This run uses the IHP SG13G2 PDK with a modified .lib file. The gates' delay, capacitance and power values were changed, so the results differ from those of the original IHP SG13G2. The other PDK files (.lef, .gds, wire RC) are unchanged.

==> config.mk <==
export PLATFORM = ihp-sg13g2
export DESIGN_NAME = fpalu_result_buffer
export DESIGN_NICKNAME = d
export VERILOG_FILES = /design/src/rtl/fpalu_result_buffer.sv
export SDC_FILE = /design/constraint.sdc
export NUM_CORES = 1
export LEC_CHECK = 0
export ABC_CLOCK_PERIOD_IN_PS = 1300
export BUFFER_PORTS_ARGS = -buffer_cell sg13g2_buf_2
export CORE_AREA = 17 17 195 198
export CTS_BUF_LIST = sg13g2_buf_16
export DETAILED_ROUTE_END_ITERATION = 8
export DIE_AREA = 0 0 212 215
export LIB_FILES = /design/modified/sg13g2_stdcell_typ_1p20V_25C.lib
export SETUP_SLACK_MARGIN = 0.1
export SLEW_MARGIN = 15
export SYNTH_ARGS = -nofsm -noshare
export SYNTH_HDL_FRONTEND = slang
export SYNTH_SLANG_ARGS = --single-unit
==> constraint.sdc <==
create_clock -name clk -period 1.3 [get_ports clk]
set_clock_uncertainty 0.1 [all_clocks]
set_input_delay 0.13 -clock clk [delete_from_list [all_inputs] [get_ports clk]]
set_output_delay 0.13 -clock clk [all_outputs]
set_load 0.01 [all_outputs]
==> src/rtl/fpalu_result_buffer.sv <==
// rtl/fpalu_result_buffer.sv - result FIFO behind the FP32 multiplier
//
// Buffers {product, flag} results in a DEPTH-entry first-word-fall-through FIFO
// and tracks exception statistics.
// Optional build macro: FPALU_RBUF_DROP_FLAGGED_EN (flagged results are counted
// but never stored; out_flag is tied to 0).
//
// Ports:
//   clk, rst_n                     clock, asynchronous active-low reset
//   in_valid/in_ready              producer handshake
//   in_product, in_flag            multiplier result and its exception flag
//   out_valid/out_ready            consumer handshake
//   out_data, out_flag             head entry (read combinationally)
//   level                          occupancy 0..DEPTH
//   flag_sticky, flag_count        exception indicator and saturating count
//   flag_clr                       synchronous clear of the flag statistics
module fpalu_result_buffer #(
  parameter int DEPTH = 4,
  parameter int CNT_W = 8
) (
  input  logic                       clk,
  input  logic                       rst_n,
  input  logic                       in_valid,
  output logic                       in_ready,
  input  logic [31:0]                in_product,
  input  logic                       in_flag,
  output logic                       out_valid,
  input  logic                       out_ready,
  output logic [31:0]                out_data,
  output logic                       out_flag,
  output logic [$clog2(DEPTH):0]     level,
  output logic                       flag_sticky,
  output logic [CNT_W-1:0]           flag_count,
  input  logic                       flag_clr
);

  localparam int PW = $clog2(DEPTH);
  localparam int LW = PW + 1;
  localparam logic [LW-1:0]    FULL_LVL = LW'(DEPTH);
  localparam logic [CNT_W-1:0] CNT_MAX  = {CNT_W{1'b1}};

  typedef enum logic [1:0] {EMPTY, PARTIAL, FULL} state_t;

  state_t          state, state_next;
  logic [PW-1:0]   wr_ptr, rd_ptr;
  logic [31:0]     mem_data [DEPTH];
  logic            push, pop, wr_en;

  assign in_ready  = (level != FULL_LVL);
  assign out_valid = (level != '0);
  assign push      = in_valid & in_ready;
  assign pop       = out_valid & out_ready;

`ifdef FPALU_RBUF_DROP_FLAGGED_EN
  // Flagged results finish their handshake but never occupy an entry.
  assign wr_en    = push & ~in_flag;
  assign out_flag = 1'b0;
`else
  logic            mem_flag [DEPTH];
  assign wr_en    = push;
  assign out_flag = out_valid ? mem_flag[rd_ptr] : 1'b0;

  always_ff @(posedge clk) begin
    if (wr_en) mem_flag[wr_ptr] <= in_flag;
  end
`endif

  // Outputs read as zero while empty so the head is clean out of reset.
  assign out_data = out_valid ? mem_data[rd_ptr] : 32'h0;

  always_ff @(posedge clk) begin
    if (wr_en) mem_data[wr_ptr] <= in_product;
  end

  always_ff @(posedge clk or negedge rst_n) begin
    if (!rst_n) begin
      wr_ptr <= '0;
      rd_ptr <= '0;
      level  <= '0;
      state  <= EMPTY;
    end else begin
      state <= state_next;
      if (wr_en) wr_ptr <= wr_ptr + 1'b1;
      if (pop)   rd_ptr <= rd_ptr + 1'b1;
      if (wr_en && !pop)      level <= level + 1'b1;
      else if (pop && !wr_en) level <= level - 1'b1;
    end
  end

  // State mirrors level; it exists for status visibility.
  always_comb begin
    state_next = state;
    case (state)
      EMPTY:   if (wr_en) state_next = PARTIAL;
      PARTIAL: begin
        if (wr_en && !pop && level == FULL_LVL - 1'b1) state_next = FULL;
        else if (pop && !wr_en && level == LW'(1))     state_next = EMPTY;
      end
      FULL:    if (pop) state_next = PARTIAL;
      default: state_next = EMPTY;
    endcase
  end

  // A flagged push in the same cycle as a clear restarts the count at one.
  always_ff @(posedge clk or negedge rst_n) begin
    if (!rst_n) begin
      flag_sticky <= 1'b0;
      flag_count  <= '0;
    end else if (push && in_flag) begin
      flag_sticky <= 1'b1;
      if (flag_clr)                  flag_count <= CNT_W'(1);
      else if (flag_count != CNT_MAX) flag_count <= flag_count + 1'b1;
    end else if (flag_clr) begin
      flag_sticky <= 1'b0;
      flag_count  <= '0;
    end
  end

endmodule

==> ihp-sg13g2_excerpts/config.mk <==
# Some lines of ihp-sg13g2/config.mk
# A value set with ?= is a default, which the design's own settings replace.
export DONT_USE_CELLS += \
sg13g2_lgcp_1 \
sg13g2_sighold \
sg13g2_slgcp_1 \
sg13g2_dfrbp_2
export CORE_MARGIN ?= 17.5
export PLACE_DENSITY ?= 0.65
export MIN_ROUTING_LAYER    ?= Metal2
export MAX_ROUTING_LAYER    ?= Metal5
==> ihp-sg13g2_excerpts/tech.lef <==
# Some lines of ihp-sg13g2/lef/sg13g2_tech.lef
LAYER Metal2
  TYPE ROUTING ;
  DIRECTION VERTICAL ;
  PITCH 0.48 ;
  WIDTH 0.20 ;
END Metal2
LAYER Metal3
  TYPE ROUTING ;
  DIRECTION HORIZONTAL ;
  PITCH 0.42 ;
  WIDTH 0.20 ;
END Metal3
LAYER Metal4
  TYPE ROUTING ;
  DIRECTION VERTICAL ;
  PITCH 0.48 ;
  WIDTH 0.20 ;
END Metal4
LAYER Metal5
  TYPE ROUTING ;
  DIRECTION HORIZONTAL ;
  PITCH 0.42 ;
  WIDTH 0.20 ;
END Metal5
# Some lines of ihp-sg13g2/lef/sg13g2_stdcell.lef
SITE CoreSite
  CLASS CORE ;
  SIZE 0.48 BY 3.78 ;
END CoreSite
==> ihp-sg13g2_excerpts/setRC.tcl <==
# Some lines of ihp-sg13g2/setRC.tcl
# Resistance in kohm and capacitance in pF, per um of wire. Final timing uses extracted values instead.
set_layer_rc -layer Metal2 -resistance 2.53519E-03 -capacitance 1.69121E-04
set_layer_rc -layer Metal3 -resistance 1.54329E-03 -capacitance 1.82832E-04
set_layer_rc -layer Metal4 -resistance 6.31424E-04 -capacitance 1.66454E-04
set_layer_rc -layer Metal5 -resistance 6.84051E-04 -capacitance 8.57431E-05
set_wire_rc -signal -resistance 2.07259E-03 -capacitance 1.73072E-04
set_wire_rc -clock -resistance 2.48603E-03 -capacitance 1.44812E-04
==> ihp-sg13g2_excerpts/modified/cells.lib <==
/* Modified .lib (not the original IHP SG13G2 values) */
/* An excerpt, not the whole library; the values are the modified ones that the flow read. It holds,
   for a selection of cell families, the type with the most total area after synthesis of run 1.
   Some cells of the worst setup path after synthesis of run 1 are included. Some of that path's
   arcs have their delay table, with only the index points near the path's slews and loads. Where
   several tables fit an arc's edges, the slowest sets its delay; tables that set no delay on this
   path are left out. The other tables are samples, cut to their first index points. Everything else
   is left out. */
/* /design/modified/sg13g2_stdcell_typ_1p20V_25C.lib (modified) */
library (sg13g2_stdcell_typ_1p20V_25C) {
  delay_model : table_lookup;
  capacitive_load_unit (1,pf);
  leakage_power_unit : "1pW";
  time_unit : "1ns";
  voltage_unit : "1V";
  input_threshold_pct_fall : 50;
  input_threshold_pct_rise : 50;
  nom_voltage : 1.2;
  output_threshold_pct_fall : 50;
  output_threshold_pct_rise : 50;
  slew_lower_threshold_pct_fall : 20;
  slew_lower_threshold_pct_rise : 20;
  slew_upper_threshold_pct_fall : 80;
  slew_upper_threshold_pct_rise : 80;
  power_lut_template (POWER_7x7ds1) {
    variable_1 : input_transition_time;
    variable_2 : total_output_net_capacitance;
  }
  lu_table_template (TIMING_DELAY_7x7ds1) {
    variable_1 : input_net_transition;
    variable_2 : total_output_net_capacitance;
  }
  power_lut_template (passive_POWER_7x1ds1) {
    variable_1 : input_transition_time;
  }
  cell (sg13g2_a21oi_1) {
    area : 9.072;
    cell_leakage_power : 148.82;
    pin (Y) {
      direction : "output";
      function : "!((A1*A2)+B1)";
      max_capacitance : 0.3;
      timing () {
        related_pin : "A1";
        timing_sense : negative_unate;
        timing_type : combinational;
        cell_rise (TIMING_DELAY_7x7ds1) {
          index_1 ("0.0186, 0.0966, 0.174");
          index_2 ("0.001, 0.0234");
          values ( \
            "0.0239242, 0.0911385", \
            "0.0370504, 0.107693", \
            "0.0442357, 0.121611" \
          );
        }
      }
    }
    pin (A1) {
      direction : "input";
      capacitance : 0.00253169;
    }
    pin (A2) {
      direction : "input";
      capacitance : 0.00256157;
    }
    pin (B1) {
      direction : "input";
      capacitance : 0.00241776;
    }
  }
  cell (sg13g2_and2_1) {
    area : 9.072;
    cell_leakage_power : 306.87;
    pin (X) {
      direction : "output";
      function : "(A*B)";
      max_capacitance : 0.3;
      timing () {
        related_pin : "B";
        timing_sense : positive_unate;
        timing_type : combinational;
        cell_fall (TIMING_DELAY_7x7ds1) {
          index_1 ("0.0186, 0.0966");
          index_2 ("0.001, 0.0234");
          values ( \
            "0.0337946, 0.0648808", \
            "0.0535512, 0.0852593" \
          );
        }
      }
      internal_power () {
        related_pin : "B";
        rise_power (POWER_7x7ds1) {
          index_1 ("0.0186, 0.0966, 0.174");
          index_2 ("0.001, 0.0234, 0.039");
          values ( \
            "0.0100918, 0.0106115, 0.0106146", \
            "0.00977339, 0.0102387, 0.0103631", \
            "0.00971539, 0.0101032, 0.0101481" \
          );
        }
      }
    }
    pin (A) {
      direction : "input";
      capacitance : 0.00294937;
    }
    pin (B) {
      direction : "input";
      capacitance : 0.0029419;
    }
  }
  cell (sg13g2_buf_2) {
    area : 9.072;
    pin (X) {
      direction : "output";
      function : "A";
      max_capacitance : 0.6;
      timing () {
        related_pin : "A";
        timing_sense : positive_unate;
        timing_type : combinational;
        cell_rise (TIMING_DELAY_7x7ds1) {
          index_1 ("0.0186, 0.0966");
          index_2 ("0.0468, 0.078");
          values ( \
            "0.0933895, 0.125776", \
            "0.121895, 0.154246" \
          );
        }
      }
    }
    pin (A) {
      direction : "input";
      capacitance : 0.00243591;
    }
  }
  cell (sg13g2_buf_8) {
    area : 23.5872;
    cell_leakage_power : 1073.67;
    pin (X) {
      direction : "output";
      function : "A";
      max_capacitance : 2.4;
    }
    pin (A) {
      direction : "input";
      capacitance : 0.00796618;
    }
  }
  cell (sg13g2_dfrbpq_1) {
    area : 48.9888;
    cell_leakage_power : 633.04;
    pin (Q) {
      direction : "output";
      function : "IQ";
      max_capacitance : 0.3;
      timing () {
        related_pin : "CLK";
        timing_sense : non_unate;
        timing_type : rising_edge;
        cell_rise (TIMING_DELAY_7x7ds1) {
          index_1 ("0.0186, 0.0966");
          index_2 ("0.001, 0.0234, 0.039");
          values ( \
            "0.0844085, 0.11964, 0.143031", \
            "0.104697, 0.140239, 0.163692" \
          );
        }
      }
    }
    pin (CLK) {
      direction : "input";
      capacitance : 0.00324053;
      internal_power () {
        rise_power (passive_POWER_7x1ds1) {
          index_1 ("0.0186, 0.0966, 0.174");
          values ( \
            "0.0163493, 0.0157775, 0.0158166" \
          );
        }
      }
    }
    pin (D) {
      direction : "input";
      capacitance : 0.00166096;
    }
    pin (RESET_B) {
      direction : "input";
      capacitance : 0.00595139;
    }
    ff (IQ,IQN) {
      clear : "RESET_B'";
      clocked_on : "CLK";
      next_state : "D";
    }
  }
  cell (sg13g2_inv_1) {
    area : 5.4432;
    cell_leakage_power : 93.8748;
    pin (Y) {
      direction : "output";
      function : "!(A)";
      max_capacitance : 0.3;
      timing () {
        related_pin : "A";
        timing_sense : negative_unate;
        timing_type : combinational;
        cell_rise (TIMING_DELAY_7x7ds1) {
          index_1 ("0.0186, 0.0966, 0.174");
          index_2 ("0.001, 0.0234");
          values ( \
            "0.010488, 0.0432974", \
            "0.020315, 0.0649633", \
            "0.0252242, 0.0821253" \
          );
        }
      }
    }
    pin (A) {
      direction : "input";
      capacitance : 0.00289612;
    }
  }
  cell (sg13g2_mux2_1) {
    area : 18.144;
    cell_leakage_power : 399.069;
    pin (X) {
      direction : "output";
      function : "(!S*A0)+(S*A1)";
      max_capacitance : 0.3;
      internal_power () {
        related_pin : "S";
        rise_power (POWER_7x7ds1) {
          index_1 ("0.0186, 0.0966, 0.174");
          index_2 ("0.001, 0.0234, 0.039");
          values ( \
            "0.00989368, 0.0103085, 0.0103385", \
            "0.00979412, 0.0101879, 0.0102516", \
            "0.00976011, 0.0100768, 0.0101439" \
          );
        }
      }
    }
    pin (A0) {
      direction : "input";
      capacitance : 0.00219663;
    }
    pin (A1) {
      direction : "input";
      capacitance : 0.00227884;
    }
    pin (S) {
      direction : "input";
      capacitance : 0.00398974;
    }
  }
  cell (sg13g2_mux4_1) {
    area : 38.1024;
    pin (X) {
      direction : "output";
      function : "(A0*(!S0*!S1))+(A1*(S0*!S1))+(A2*(!S0*S1))+(A3*(S0*S1))";
      max_capacitance : 0.3;
      timing () {
        related_pin : "S0";
        timing_sense : negative_unate;
        timing_type : combinational;
        when : "(A2 * !A3 * S1)";
        cell_fall (TIMING_DELAY_7x7ds1) {
          index_1 ("0.0186, 0.0966, 0.174, 0.3294");
          index_2 ("0.001, 0.0234, 0.039");
          values ( \
            "0.194835, 0.275779, 0.316005", \
            "0.234428, 0.315231, 0.355565", \
            "0.259685, 0.3404, 0.380296", \
            "0.296848, 0.377372, 0.417106" \
          );
        }
      }
    }
    pin (A0) {
      direction : "input";
      capacitance : 0.0021981;
    }
    pin (A1) {
      direction : "input";
      capacitance : 0.00218019;
    }
    pin (A2) {
      direction : "input";
      capacitance : 0.00219703;
    }
    pin (A3) {
      direction : "input";
      capacitance : 0.00224582;
    }
    pin (S0) {
      direction : "input";
      capacitance : 0.00651654;
    }
    pin (S1) {
      direction : "input";
      capacitance : 0.00396426;
    }
  }
  cell (sg13g2_nand2_1) {
    area : 7.2576;
    cell_leakage_power : 199.052;
    pin (Y) {
      direction : "output";
      function : "!(A*B)";
      max_capacitance : 0.3;
      timing () {
        related_pin : "A";
        timing_sense : negative_unate;
        timing_type : combinational;
        cell_rise (TIMING_DELAY_7x7ds1) {
          index_1 ("0.0186, 0.0966");
          index_2 ("0.001, 0.0234");
          values ( \
            "0.0120405, 0.046036", \
            "0.023164, 0.0686419" \
          );
        }
      }
    }
    pin (A) {
      direction : "input";
      capacitance : 0.00227988;
    }
    pin (B) {
      direction : "input";
      capacitance : 0.00235271;
    }
  }
  cell (sg13g2_nor2b_1) {
    area : 9.072;
    cell_leakage_power : 144.586;
    pin (Y) {
      direction : "output";
      function : "!(A+!B_N)";
      max_capacitance : 0.3;
      timing () {
        related_pin : "A";
        timing_sense : negative_unate;
        timing_type : combinational;
        cell_rise (TIMING_DELAY_7x7ds1) {
          index_1 ("0.0186, 0.0966, 0.174");
          index_2 ("0.001, 0.0234");
          values ( \
            "0.0226061, 0.107576", \
            "0.0372826, 0.13015", \
            "0.0451944, 0.151553" \
          );
        }
      }
    }
    pin (A) {
      direction : "input";
      capacitance : 0.00289425;
    }
    pin (B_N) {
      direction : "input";
      capacitance : 0.00224327;
    }
  }
  cell (sg13g2_o21ai_1) {
    area : 9.072;
    cell_leakage_power : 140.57;
    pin (Y) {
      direction : "output";
      function : "!((A1+A2)*B1)";
      max_capacitance : 0.3;
      timing () {
        related_pin : "A1";
        timing_sense : negative_unate;
        timing_type : combinational;
        cell_rise (TIMING_DELAY_7x7ds1) {
          index_1 ("0.0186, 0.0966");
          index_2 ("0.001, 0.0234, 0.039");
          values ( \
            "0.0641678, 0.214682, 0.317745", \
            "0.0915344, 0.245791, 0.349125" \
          );
        }
      }
    }
    pin (A1) {
      direction : "input";
      capacitance : 0.00269724;
    }
    pin (A2) {
      direction : "input";
      capacitance : 0.00267248;
    }
    pin (B1) {
      direction : "input";
      capacitance : 0.0025677;
    }
  }
  cell (sg13g2_or3_1) {
    area : 12.7008;
    cell_leakage_power : 186.542;
    pin (X) {
      direction : "output";
      function : "(A+B+C)";
      max_capacitance : 0.3;
      timing () {
        related_pin : "A";
        timing_sense : positive_unate;
        timing_type : combinational;
        cell_rise (TIMING_DELAY_7x7ds1) {
          index_1 ("0.0186, 0.0966, 0.174");
          index_2 ("0.001, 0.0234");
          values ( \
            "0.0451895, 0.0925379", \
            "0.0738094, 0.121434", \
            "0.0932673, 0.141656" \
          );
        }
      }
    }
    pin (A) {
      direction : "input";
      capacitance : 0.00217915;
    }
    pin (B) {
      direction : "input";
      capacitance : 0.00212321;
    }
    pin (C) {
      direction : "input";
      capacitance : 0.00201859;
    }
  }
  cell (sg13g2_tiehi) {
    area : 7.2576;
    cell_leakage_power : 110.326;
    pin (L_HI) {
      direction : "output";
      function : "1";
    }
  }
  cell (sg13g2_xnor2_1) {
    area : 14.5152;
    cell_leakage_power : 297.994;
    pin (Y) {
      direction : "output";
      function : "!(A^B)";
      max_capacitance : 0.3;
      timing () {
        related_pin : "A";
        timing_sense : non_unate;
        timing_type : combinational;
        cell_rise (TIMING_DELAY_7x7ds1) {
          index_1 ("0.0186, 0.0966, 0.174");
          index_2 ("0.001, 0.0234, 0.039");
          values ( \
            "0.0337256, 0.115577, 0.171335", \
            "0.0508014, 0.135521, 0.191505", \
            "0.0614093, 0.152748, 0.209215" \
          );
        }
      }
    }
    pin (A) {
      direction : "input";
      capacitance : 0.00477852;
    }
    pin (B) {
      direction : "input";
      capacitance : 0.00432506;
    }
  }
}
The following results are with the modified .lib, not the original.
[Word level (Yosys, flattened, before mapping)]
Memory sizes are Yosys's and may differ from the RTL's.
Index checks and enable logic that the tools add are counted.
Storage, ports and cells
  bits in registers: 16
  RAM bits: 132
  input port bits: 38
  output and inout bits: 47
  word-level logic and storage cells: 38
  memories: 2
Operators by class
  add/subtract/negate cells: 5
  eq/ne operators: 2
  mux-type cells: 12
  bitwise operators: 2
  reductions and logical operators: 10
Memories
  mem_data: words 4, width 32, rd ports 1, clocked after memory_dff 0, write ports 1, RTL line 46  | logic [31:0] mem_data [DEPTH];
  mem_flag: words 4, width 1, rd ports 1, clocked after memory_dff 0, write ports 1, RTL line 59  | logic mem_flag [DEPTH];
Operators with widths (number)
  two-way mux 32 bit: 1
  two-way mux 8 bit: 4
  adder 8 x 1 -> 8 bit, second input constant: 1
  != test 8 bit, second input constant: 1
  two-way mux 3 bit: 2
  nonzero test 2 bit: 3
  two-way mux 1 bit: 5
  adder 2 x 1 -> 2 bit, second input constant: 2
  adder 3 x 1 -> 3 bit, second input constant: 1
  logical AND 1 bit: 3
  != test 3 bit, second input constant: 1
  nonzero test 3 bit: 1
  subtractor 3 x 1 -> 3 bit, second input constant: 1
  bitwise AND 1 bit: 2
  zero test 1 bit: 2
  AND reduction 2 bit: 1

[Longest topological paths before layout]
Gate-level depths: netlist of run 1.
  depth in word-level cells: 6
  gate-level depth with buffers: 7
  mapped depth without buffers: 4

[Least setup slack after synthesis of run 1]
Ideal clock, no wire load.
  path type: reg-to-output
  from: register rd_ptr[0]
  to: output port out_data[23]
  arrival time: 0.611 ns
  required time: 1.070 ns
  path slack: 0.459 ns
  stages on the path, launching flop included: 5
  path buffers: 2
  cell sequence: dfrbpq_1 buf_2 buf_2 mux4_1 and2_1
On the way
  cells in the longest elaborated chain, start to end: 2
Ends and longest elaborated chain
  start: declaration: RTL line 45  | logic [PW-1:0] wr_ptr, rd_ptr;
  start signal: assignment: RTL line 84  | if (pop) rd_ptr <= rd_ptr + 1'b1;
  memory read (4 x 32 bit)
  two-way mux 32 bit: RTL line 69  | assign out_data = out_valid ? mem_data[rd_ptr] : 32'h0;
  end: declaration: RTL line 29  | output logic [31:0] out_data,
No other way between the ends.

[Final worst setup path of run 1]
  from: register rd_ptr[0]
  to: output port out_data[29]
The elaborated chain is that of the path after synthesis.

[Use of the excerpt's cells after synthesis of run 1]
Instances and area
  dfrbpq_1: number 148, area of all instances 7250.3 um^2
  mux2_1: number 133, area of all instances 2413.2 um^2
  mux4_1: number 33, area of all instances 1257.4 um^2
  and2_1: number 34, area of all instances 308.4 um^2
  buf_8: number 13, area of all instances 306.6 um^2
  a21oi_1: number 12, area of all instances 108.9 um^2
  xnor2_1: number 6, area of all instances 87.1 um^2
  nand2_1: number 10, area of all instances 72.6 um^2
  buf_2: number 5, area of all instances 45.4 um^2
  o21ai_1: number 5, area of all instances 45.4 um^2
  inv_1: number 7, area of all instances 38.1 um^2
  nor2b_1: number 3, area of all instances 27.2 um^2
  or3_1: number 1, area of all instances 12.7 um^2
  tiehi: number 1, area of all instances 7.3 um^2
  other types (16): number 44, area of all instances 488.0 um^2
  total: number 455, area of all instances 12468.4 um^2

[Cell delays on the worst setup path before layout of run 1]
Ideal clock, no wire load.
Start of the path
  path type: reg-to-output
  clock arrival at the launching flip-flop: 0.0000 ns
Arcs
  dfrbpq_1: arc CLK->Q, edge in and out rise->rise, slew at the input 0.0000 ns, fanout 1, output load 0.0025 pF, arc delay 0.0819 ns
  buf_2: arc A->X, edge in and out rise->rise, slew at the input 0.0123 ns, fanout 8, output load 0.0485 pF, arc delay 0.0928 ns
  buf_2: arc A->X, edge in and out rise->rise, slew at the input 0.0796 ns, fanout 10, output load 0.0692 pF, arc delay 0.1389 ns
  mux4_1: arc S0->X, edge in and out rise->fall, slew at the input 0.1107 ns, fanout 1, output load 0.0029 pF, arc delay 0.2458 ns
  and2_1: arc B->X, edge in and out fall->fall, slew at the input 0.0386 ns, fanout 1, output load 0.0100 pF, arc delay 0.0514 ns
At the end point
  arrival time: 0.6109 ns
  required time: 1.0700 ns
  path slack: 0.4591 ns

The following results are with the modified .lib, not the original.
==> results of run 1 <==
## where the power goes
part / switching, mW / internal, mW
logic: 2.19 / 4.20
clock network: 1.93 / 6.37
registers: 0.709 / 13.6
## sequential cells by signal (all words and copies together), names as in the netlist
signal and count:
flag_sticky 1, mem_data 128, flag_count 8, rd_ptr 2
mem_flag 4, wr_ptr 2, level 3
## cell type report
type | instances | area [um^2] | area share (%)
Timing Repair Buffer | 163 | 1670 | 9.91
Inverter | 7 | 38.1 | 0.226
Clock buffer | 49 | 2220 | 13.2
Sequential cell | 148 | 7250 | 43.0
Clock inverter | 12 | 65.3 | 0.387
Multi-Input combinational cell | 267 | 4660 | 27.6
Tie cell | 132 | 958 | 5.68
## critical path: cells and delay by family (launching register included)
kind / cells / cell delay [ns]
buf+inv: 2 / 0.23
flops: 1 / 0.14
mux: 1 / 0.27
simple gates: 1 / 0.05
## worst paths after layout
kind,depth (start not counted),from,slack [ns],endpoint
setup / recovery,4,rd_ptr[0],0.18,out_data[29]
hold / removal,2,in_product[26],0.01,mem_data[0][26]
setup reg to reg,5,level[0],0.33,mem_data[3][1]
hold reg to reg,2,flag_sticky,0.05,flag_sticky
max in group asynchronous,3,rst_n,0.64,rd_ptr[0]
min in group asynchronous,2,rst_n,0.25,flag_count[2]
## cells in the mapped netlist, drive strengths merged
cell type,count
a21o,2
a21oi,12
a221oi,1
a22oi,3
and2,34
and4,4
buf,32
dfrbpq,148
inv,7
mux2,133
mux4,33
nand2,10
nand2b,4
nand3,6
nand3b,2
nand4,1
nor2,3
nor2b,3
nor3,3
o21ai,5
or2,1
or3,1
tiehi,1
xnor2,6
## layer usage
metal | vias up | wire, um | share of wire (%) | global-route usage, %
Metal1 | 2308 | - | - | -
Metal2 | 1889 | 12100 | 55 | 16.7
Metal3 | 36 | 9810 | 44 | 10.7
Metal4 | 0 | 178 | 0.81 | 0
Metal5 | - | 0 | 0 | 0
## timing repair
item                                    CTS  global route
gates resized for setup                   0             4
hold buffers                             34             0
setup buffers                             0             0
hold endpoints to repair                108             0
endpoints found under the setup margin    0            16
## cell families (layout without fill, tap and decap cells)
logic type                after synthesis  count (layout)  share of synthesized area (%)
AOI/OAI and AO/OA                      23              23                           1.82
xor gates and xnor gates                6               6                          0.698
buffers and inverters                  39             231                           4.42
DFF                                   148             148                           58.1
muxes                                 166             166                           29.4
other                                   1             132                         0.0582
and+or+nand+nor                        72              72                           5.41
## through the flow
| stage | instance area (um^2) | util, % | instances | worst slack [ns] | hold slack, ns |
|---|---|---|---|---|---|
| floorplan | 13400 | - | 586 | 0.459 | 0.0511 |
| global placement | 14000 | 44.4 | 683 | 0.304 | 0.0461 |
| detailed placement | 14000 | 44.4 | 683 | 0.276 | 0.0481 |
| CTS | 16900 | 53.4 | 778 | 0.114 | 0.00294 |
| global route | 16900 | 53.5 | 778 | 0.125 | 0.00988 |
| finish | 16900 | 53.5 | 778 | 0.181 | 0.0142 |
==> results.cfg, run 1 <==
[timing]
fin_crit_ns = 1.12
fmax_mhz = 894
worstMarginPinSlew_ns = 0.234
post-route-period-util_pct = 86.1
setup_tns_ns = 0
rsz0062_at_grt = false
fanout_violations = 1
finalSetupViolCount = 0
relSlewSlack_pct = 90.7
slew_violations = 0
hold_viol_final = 0

[global_routing]
grt_max_degree = 17
grt_pass1_wl_um = 34300
grt_pass1_vias = 4914
antenna_found_initial = 0
grt_overflow = 0
globalRouteTotalUtil_pct = 6.68

[power_and_ir_drop]
finalPower_mw = 29.0
power.density_nw_per_um2 = 1720
ir_drop_mv = 20.9
p_leak_nw = 1920

[cts]
clock-sinks = 148
clockBufferDepth = 3
cts_tree = built
clock_latency_ns = 0.19
cts_max_level = 5
cts_buffers = 49
cts-root-buf = buf_16
path_clk_slew_ns = 0.02

[critical_path]
cpMaxStageDelayCell = mux4_1
max_stage_delay_ns = 0.27
crit_top_cell = buf_2
critPathRequiredTime_ns = 1.07
cp_cell_sequence = buf_2 -> mux4_1 -> and2_1 -> buf_2
cp.arrival_ns = 0.89
worstSetupEndpointType = output pin
timing_worst_setup_path_type = register to output pin
crit_path_max_fanout = 8
crit_path_start_kind = register

[final_layout]
mostFrequentLayoutCells = dfrbpq_1 (148), mux2_1 (133), tiehi (132), buf_2 (95), buf_16 (49)
syn2layout_area_growth_pct = 35.3
drive_above_1_share_pct = 19.0
nets = 806
layout_commonest_cell = dfrbpq_1
antenna_cells = 0
fill_cells = 1656

[die]
core_area_um2 = 31600
taps = 0
dieWidth_um = 212
die_h_um = 215
initial_utilization_pct = 39.5
io-pin-count = 85
rows = 47
die_area_um2 = 45600

[synth]
syn_area_per_cell_um2 = 27.4
synth_top_area_share_pct = 58.1
ys_seq_elements = 148
postSynthCellCount = 455
synth.distinct_cells = 30
ys_top_cells_by_area = dfrbpq_1 (58%), mux2_1 (19%), mux4_1 (10%), and2_1 (2.5%), buf_8 (2.5%)
seq_area_frac_synth_pct = 58.1
syn_area_um2 = 12500
yosys_warnings = 1
yosys.area.top_type = dfrbpq_1

[worst_hold_path]
hp-class = input pin to register

[drt]
drc_errors = 0
viasPerCell = 5.44
ant_nets = 0
routed_wl_um = 22100
dr.first_iter.drc_count = 126
drtPass1Iterations = 4
post_drt_wl_per_cell_um = 28.4
vias = 4233

[placed_design]
dp_hpwl_um = 16100
port_buffers = 84
gp_congestion = 0.494

[flow_run]
drv_cap = 0

[outcome]
violations = fanout limit
status = finished with violations
No activity file was read; power rests on OpenSTA's default activity.
==> run 2, diff against run 1 <==
Settings changed: HOLD_SLACK_MARGIN set to 0.15.
The following results are with the modified .lib, not the original.
==> results.cfg, run 2 (same netlist as run 1, synthesis figures left out) <==
[drt]
routed_wl_um = 25100
viasPerCell = 5.29
ant_nets = 0
drc_errors = 0
dr.first_iter.drc_count = 141
vias = 4985
drtPass1Iterations = 5
post_drt_wl_per_cell_um = 26.6

[die]
die_h_um = 215
die_area_um2 = 45600
rows = 47
taps = 0
core_area_um2 = 31600
io-pin-count = 85
dieWidth_um = 212
initial_utilization_pct = 39.5

[final_layout]
drive_above_1_share_pct = 15.9
layout_commonest_cell = dlygate4sd3_1
antenna_cells = 0
multi_input_area_um2 = 4670
largest_register_ffs = 128
fill_cells = 1485
nets = 971
ff_latch_area_um2 = 7250
top_regs = mem_data: 128 flops, flag_count: 8 flops, mem_flag: 4 flops
mostFrequentLayoutCells = dlygate4sd3_1 (192), dfrbpq_1 (148), mux2_1 (133), tiehi (132), buf_2 (94)
regMostFlops = mem_data
syn2layout_area_growth_pct = 56.5

[critical_path]
crit_path_max_fanout = 5
critPathRequiredTime_ns = 1.33
cp.arrival_ns = 1.21
crit_path_start_kind = input pin
critPathLaunch = in_valid
timing_worst_setup_path_type = input pin to register
rr_startpoint = wr_ptr[0]
worstSetupEndpointType = register

[placed_design]
port_buffers = 84
pre_cts_ws_ns = 0.276
dp_hpwl_um = 16100
gp_congestion = 0.494

[cts]
clock-sinks = 148
cts-root-buf = buf_16
clock_latency_ns = 0.19
cts_buffers = 49
path_clk_slew_ns = 0.02
clockBufferDepth = 3
cts_max_level = 5
cts_tree = built

[timing]
hold_viol_final = 0
post-route-period-util_pct = 90.4
relSlewSlack_pct = 90.2
setup_tns_ns = 0
fmax_mhz = 851
worstMarginPinSlew_ns = 0.245
setup_slack_ns = 0.125
fin_crit_ns = 1.17
finalSetupViolCount = 0
fanout_violations = 1
rsz0062_at_grt = true
slew_violations = 0

[power_and_ir_drop]
power.density_nw_per_um2 = 1640
p_leak_nw = 1700
ir_drop_mv = 16.4
finalPower_mw = 32.1

[global_routing]
globalRouteTotalUtil_pct = 7.35
grt_pass1_wl_um = 38200
grt_pass1_vias = 5495
grt_overflow = 0
antenna_found_initial = 0
grt_max_degree = 17

[flow_run]
drv_cap = 0

[outcome]
violations = fanout limit
status = finished with violations

[worst_hold_path]
min_from = flag_count[5]
hp-class = register to register
## run 2: worst paths after layout
check	endpoint	slack [ns]	cells after the start
setup / recovery	mem_data[0][20]	0.13	8
hold / removal	flag_count[6]	0.15	2
setup reg to reg	mem_data[2][7]	0.19	5
hold reg to reg	flag_count[6]	0.15	2
max in group asynchronous	rd_ptr[0]	0.64	3
min in group asynchronous	flag_count[2]	0.24	2
## run 2: power breakdown
part           internal, mW  switching, mW  total [mW]
registers              13.6          0.629        14.2
logic                  6.92           2.61        9.53
clock network          6.38           1.96        8.34
total                  26.9           5.20        32.1
## run 2: cell type report
cell class,count,area share (%)
clock buffers,49,11.4
multi-input cells,267,23.9
flip-flops and latches,148,37.2
tie cells,132,4.91
clock inverters,12,0.335
repair buffers,328,22.1
inverters,7,0.195
## run 2: what timing repair did
item / in CTS / in global routing
gates resized for setup: 0 / 6
setup endpoints to repair: 0 / 20
setup buffers: 0 / 7
hold endpoints to repair: 157 / 41
hold buffers: 151 / 42
## run 2: layer usage
layer   wire length [um]  share of wire, %  vias to the layer above  global-route usage, %
Metal1                 -                 -                     2659                      -
Metal2             14000                56                     2268                   18.9
Metal3             10800                43                       58                   11.4
Metal4               264               1.1                        0                      0
Metal5                 0                 0                        -                      0
## run 2: through the flow
step,hold WS (ns),cells,area (um^2),util [%]
final,0.150,943,19500,61.9
after global routing,0.164,943,19500,61.9
after CTS,0.0795,895,18800,59.5
after detailed placement,0.0481,683,14000,44.4
after global placement,0.0461,683,14000,44.4
after floorplan,0.0511,586,13400,-
## run 2: critical path, cell delays in order
cell and delay (ns):
dlygate4sd3_1 0.26, buf_2 0.07, inv_1 0.02, a21o_1 0.07
nor3_2 0.07, buf_1 0.12, mux2_1 0.18, dlygate4sd3_1 0.29
==> run 3, diff against run 2 <==
Settings changed: RECOVER_POWER set to 100.
The following results are with the modified .lib, not the original.
==> results.cfg, run 3 (same netlist as run 1, synthesis figures left out) <==
[critical_path]
rr_startpoint = wr_ptr[0]
crit_path_max_fanout = 5
cp_cell_sequence = dlygate4sd3_1 -> buf_1 -> inv_1 -> a21o_1 -> nor3_2 -> buf_1 -> mux2_1 -> dlygate4sd3_1
critPathLaunch = in_valid
max_stage_delay_ns = 0.29
timing_worst_setup_path_type = input pin to register
crit_path_start_kind = input pin
cp.arrival_ns = 1.23
worstSetupEndpointType = register
cpMaxStageDelayCell = dlygate4sd3_1
critPathRequiredTime_ns = 1.33

[drt]
drtPass1Iterations = 5
dr.first_iter.drc_count = 125
post_drt_wl_per_cell_um = 26.6
viasPerCell = 5.30
ant_nets = 0
routed_wl_um = 25100
vias = 4998
drc_errors = 0

[global_routing]
use_metal4_pct = 0
grtUsagemetal2_pct = 18.9
grt_use_metal3_pct = 11.4
grt_overflow = 0
antenna_found_initial = 0
grt_pass1_vias = 5495
grt_busiest_layer = Metal2
globalRouteTotalUtil_pct = 7.35
grt_pass1_wl_um = 38200
grt_max_degree = 17

[worst_hold_path]
min_from = flag_count[5]
hp-class = register to register

[timing]
fmax_mhz = 836
setup_slack_ns = 0.104
rsz0062_at_grt = true
finalSetupViolCount = 0
relSlewSlack_pct = 90.1
setup_tns_ns = 0
fin_crit_ns = 1.20
fanout_violations = 1
slew_violations = 0
worstMarginPinSlew_ns = 0.248
hold_viol_final = 0
post-route-period-util_pct = 92.0

[power_and_ir_drop]
ir_drop_mv = 13.9
power.density_nw_per_um2 = 1640
p_leak_nw = 1700

[final_layout]
top_regs = mem_data: 128 flops, flag_count: 8 flops, mem_flag: 4 flops
mostFrequentLayoutCells = dlygate4sd3_1 (192), dfrbpq_1 (148), mux2_1 (133), tiehi (132), buf_1 (93)
nets = 971
largest_register_ffs = 128
layout_commonest_cell = dlygate4sd3_1
antenna_cells = 0
drive_above_1_share_pct = 9.97
syn2layout_area_growth_pct = 55.6
regMostFlops = mem_data

[flow_run]
drv_cap = 0

[cts]
cts_max_level = 5
path_clk_slew_ns = 0.02
clockBufferDepth = 3
cts-root-buf = buf_16
clock-sinks = 148
cts_buffers = 49
clock_latency_ns = 0.19
cts_tree = built

[placed_design]
gp_congestion = 0.494
port_buffers = 84
dp_hpwl_um = 16100
pre_cts_ws_ns = 0.276

[die]
initial_utilization_pct = 39.5
die_area_um2 = 45600
io-pin-count = 85
dieWidth_um = 212
rows = 47
die_h_um = 215
core_area_um2 = 31600
taps = 0

[outcome]
status = finished with violations
violations = fanout limit
==> run 3: changes by cell type in the layout (fill, tap and decap cells not counted) <==
cell     previous run  this run
buf_4               3         2
buf_1              39        93
a21oi_2             1         0
or3_2               1         0
or3_1               0         1
a21oi_1            11        12
buf_2              94        41
==> run 3: per-layer routing <==
layer,wire length (um),vias to the layer above
Metal1,-,2659
Metal2,14000,2276
Metal3,10800,63
Metal4,289,0
Metal5,0,-
==> run 3: worst max-delay path: cells and delay by family <==
kind / cells / cell delay (ns)
simple gates: 1 / 0.07
compound gates: 1 / 0.07
buf+inv: 5 / 0.77
mux: 1 / 0.18
==> run 3: final timing paths <==
kind	to	slack, ns	cells after the start
setup / recovery	mem_data[0][20]	0.10	8
hold / removal	flag_count[6]	0.15	2
setup reg to reg	mem_data[2][28]	0.16	5
hold reg to reg	flag_count[6]	0.15	2
max in group asynchronous	rd_ptr[0]	0.59	3
min in group asynchronous	flag_count[1]	0.29	2
==> run 3: metrics by stage <==
step | hold WS (ns) | power [mW] | area, um^2 | util (%) | instances
after floorplan | 0.0511 | 19.0 | 13400 | - | 586
after global placement | 0.0461 | 20.6 | 14000 | 44.4 | 683
after detailed placement | 0.0481 | 20.8 | 14000 | 44.4 | 683
after CTS | 0.0795 | 31.4 | 18800 | 59.5 | 895
after global routing | 0.164 | 32.9 | 19400 | 61.5 | 943
final | 0.151 | 31.8 | 19400 | 61.5 | 943
==> run 3: repair_timing <==
item	CTS	global route
setup buffers	0	7
resized for setup	0	6
endpoints found under the setup margin	0	20
hold endpoints to repair	157	41
hold buffers	151	42
==> run 3: layout make-up <==
type,instances,area (um^2)
Multi-Input combinational cell,267,4660
Tie cell,132,958
Timing Repair Buffer,328,4210
Clock inverter,12,65.3
Fill cell,1510,12100
Inverter,7,38.1
Sequential cell,148,7250
Clock buffer,49,2220
==> run 3: where the power goes <==
group / total [mW] / switching [mW] / internal [mW]
combinational: 9.28 / 2.60 / 6.69
sequential: 14.2 / 0.628 / 13.6
clock: 8.34 / 1.96 / 6.38
total: 31.8 / 5.18 / 26.6
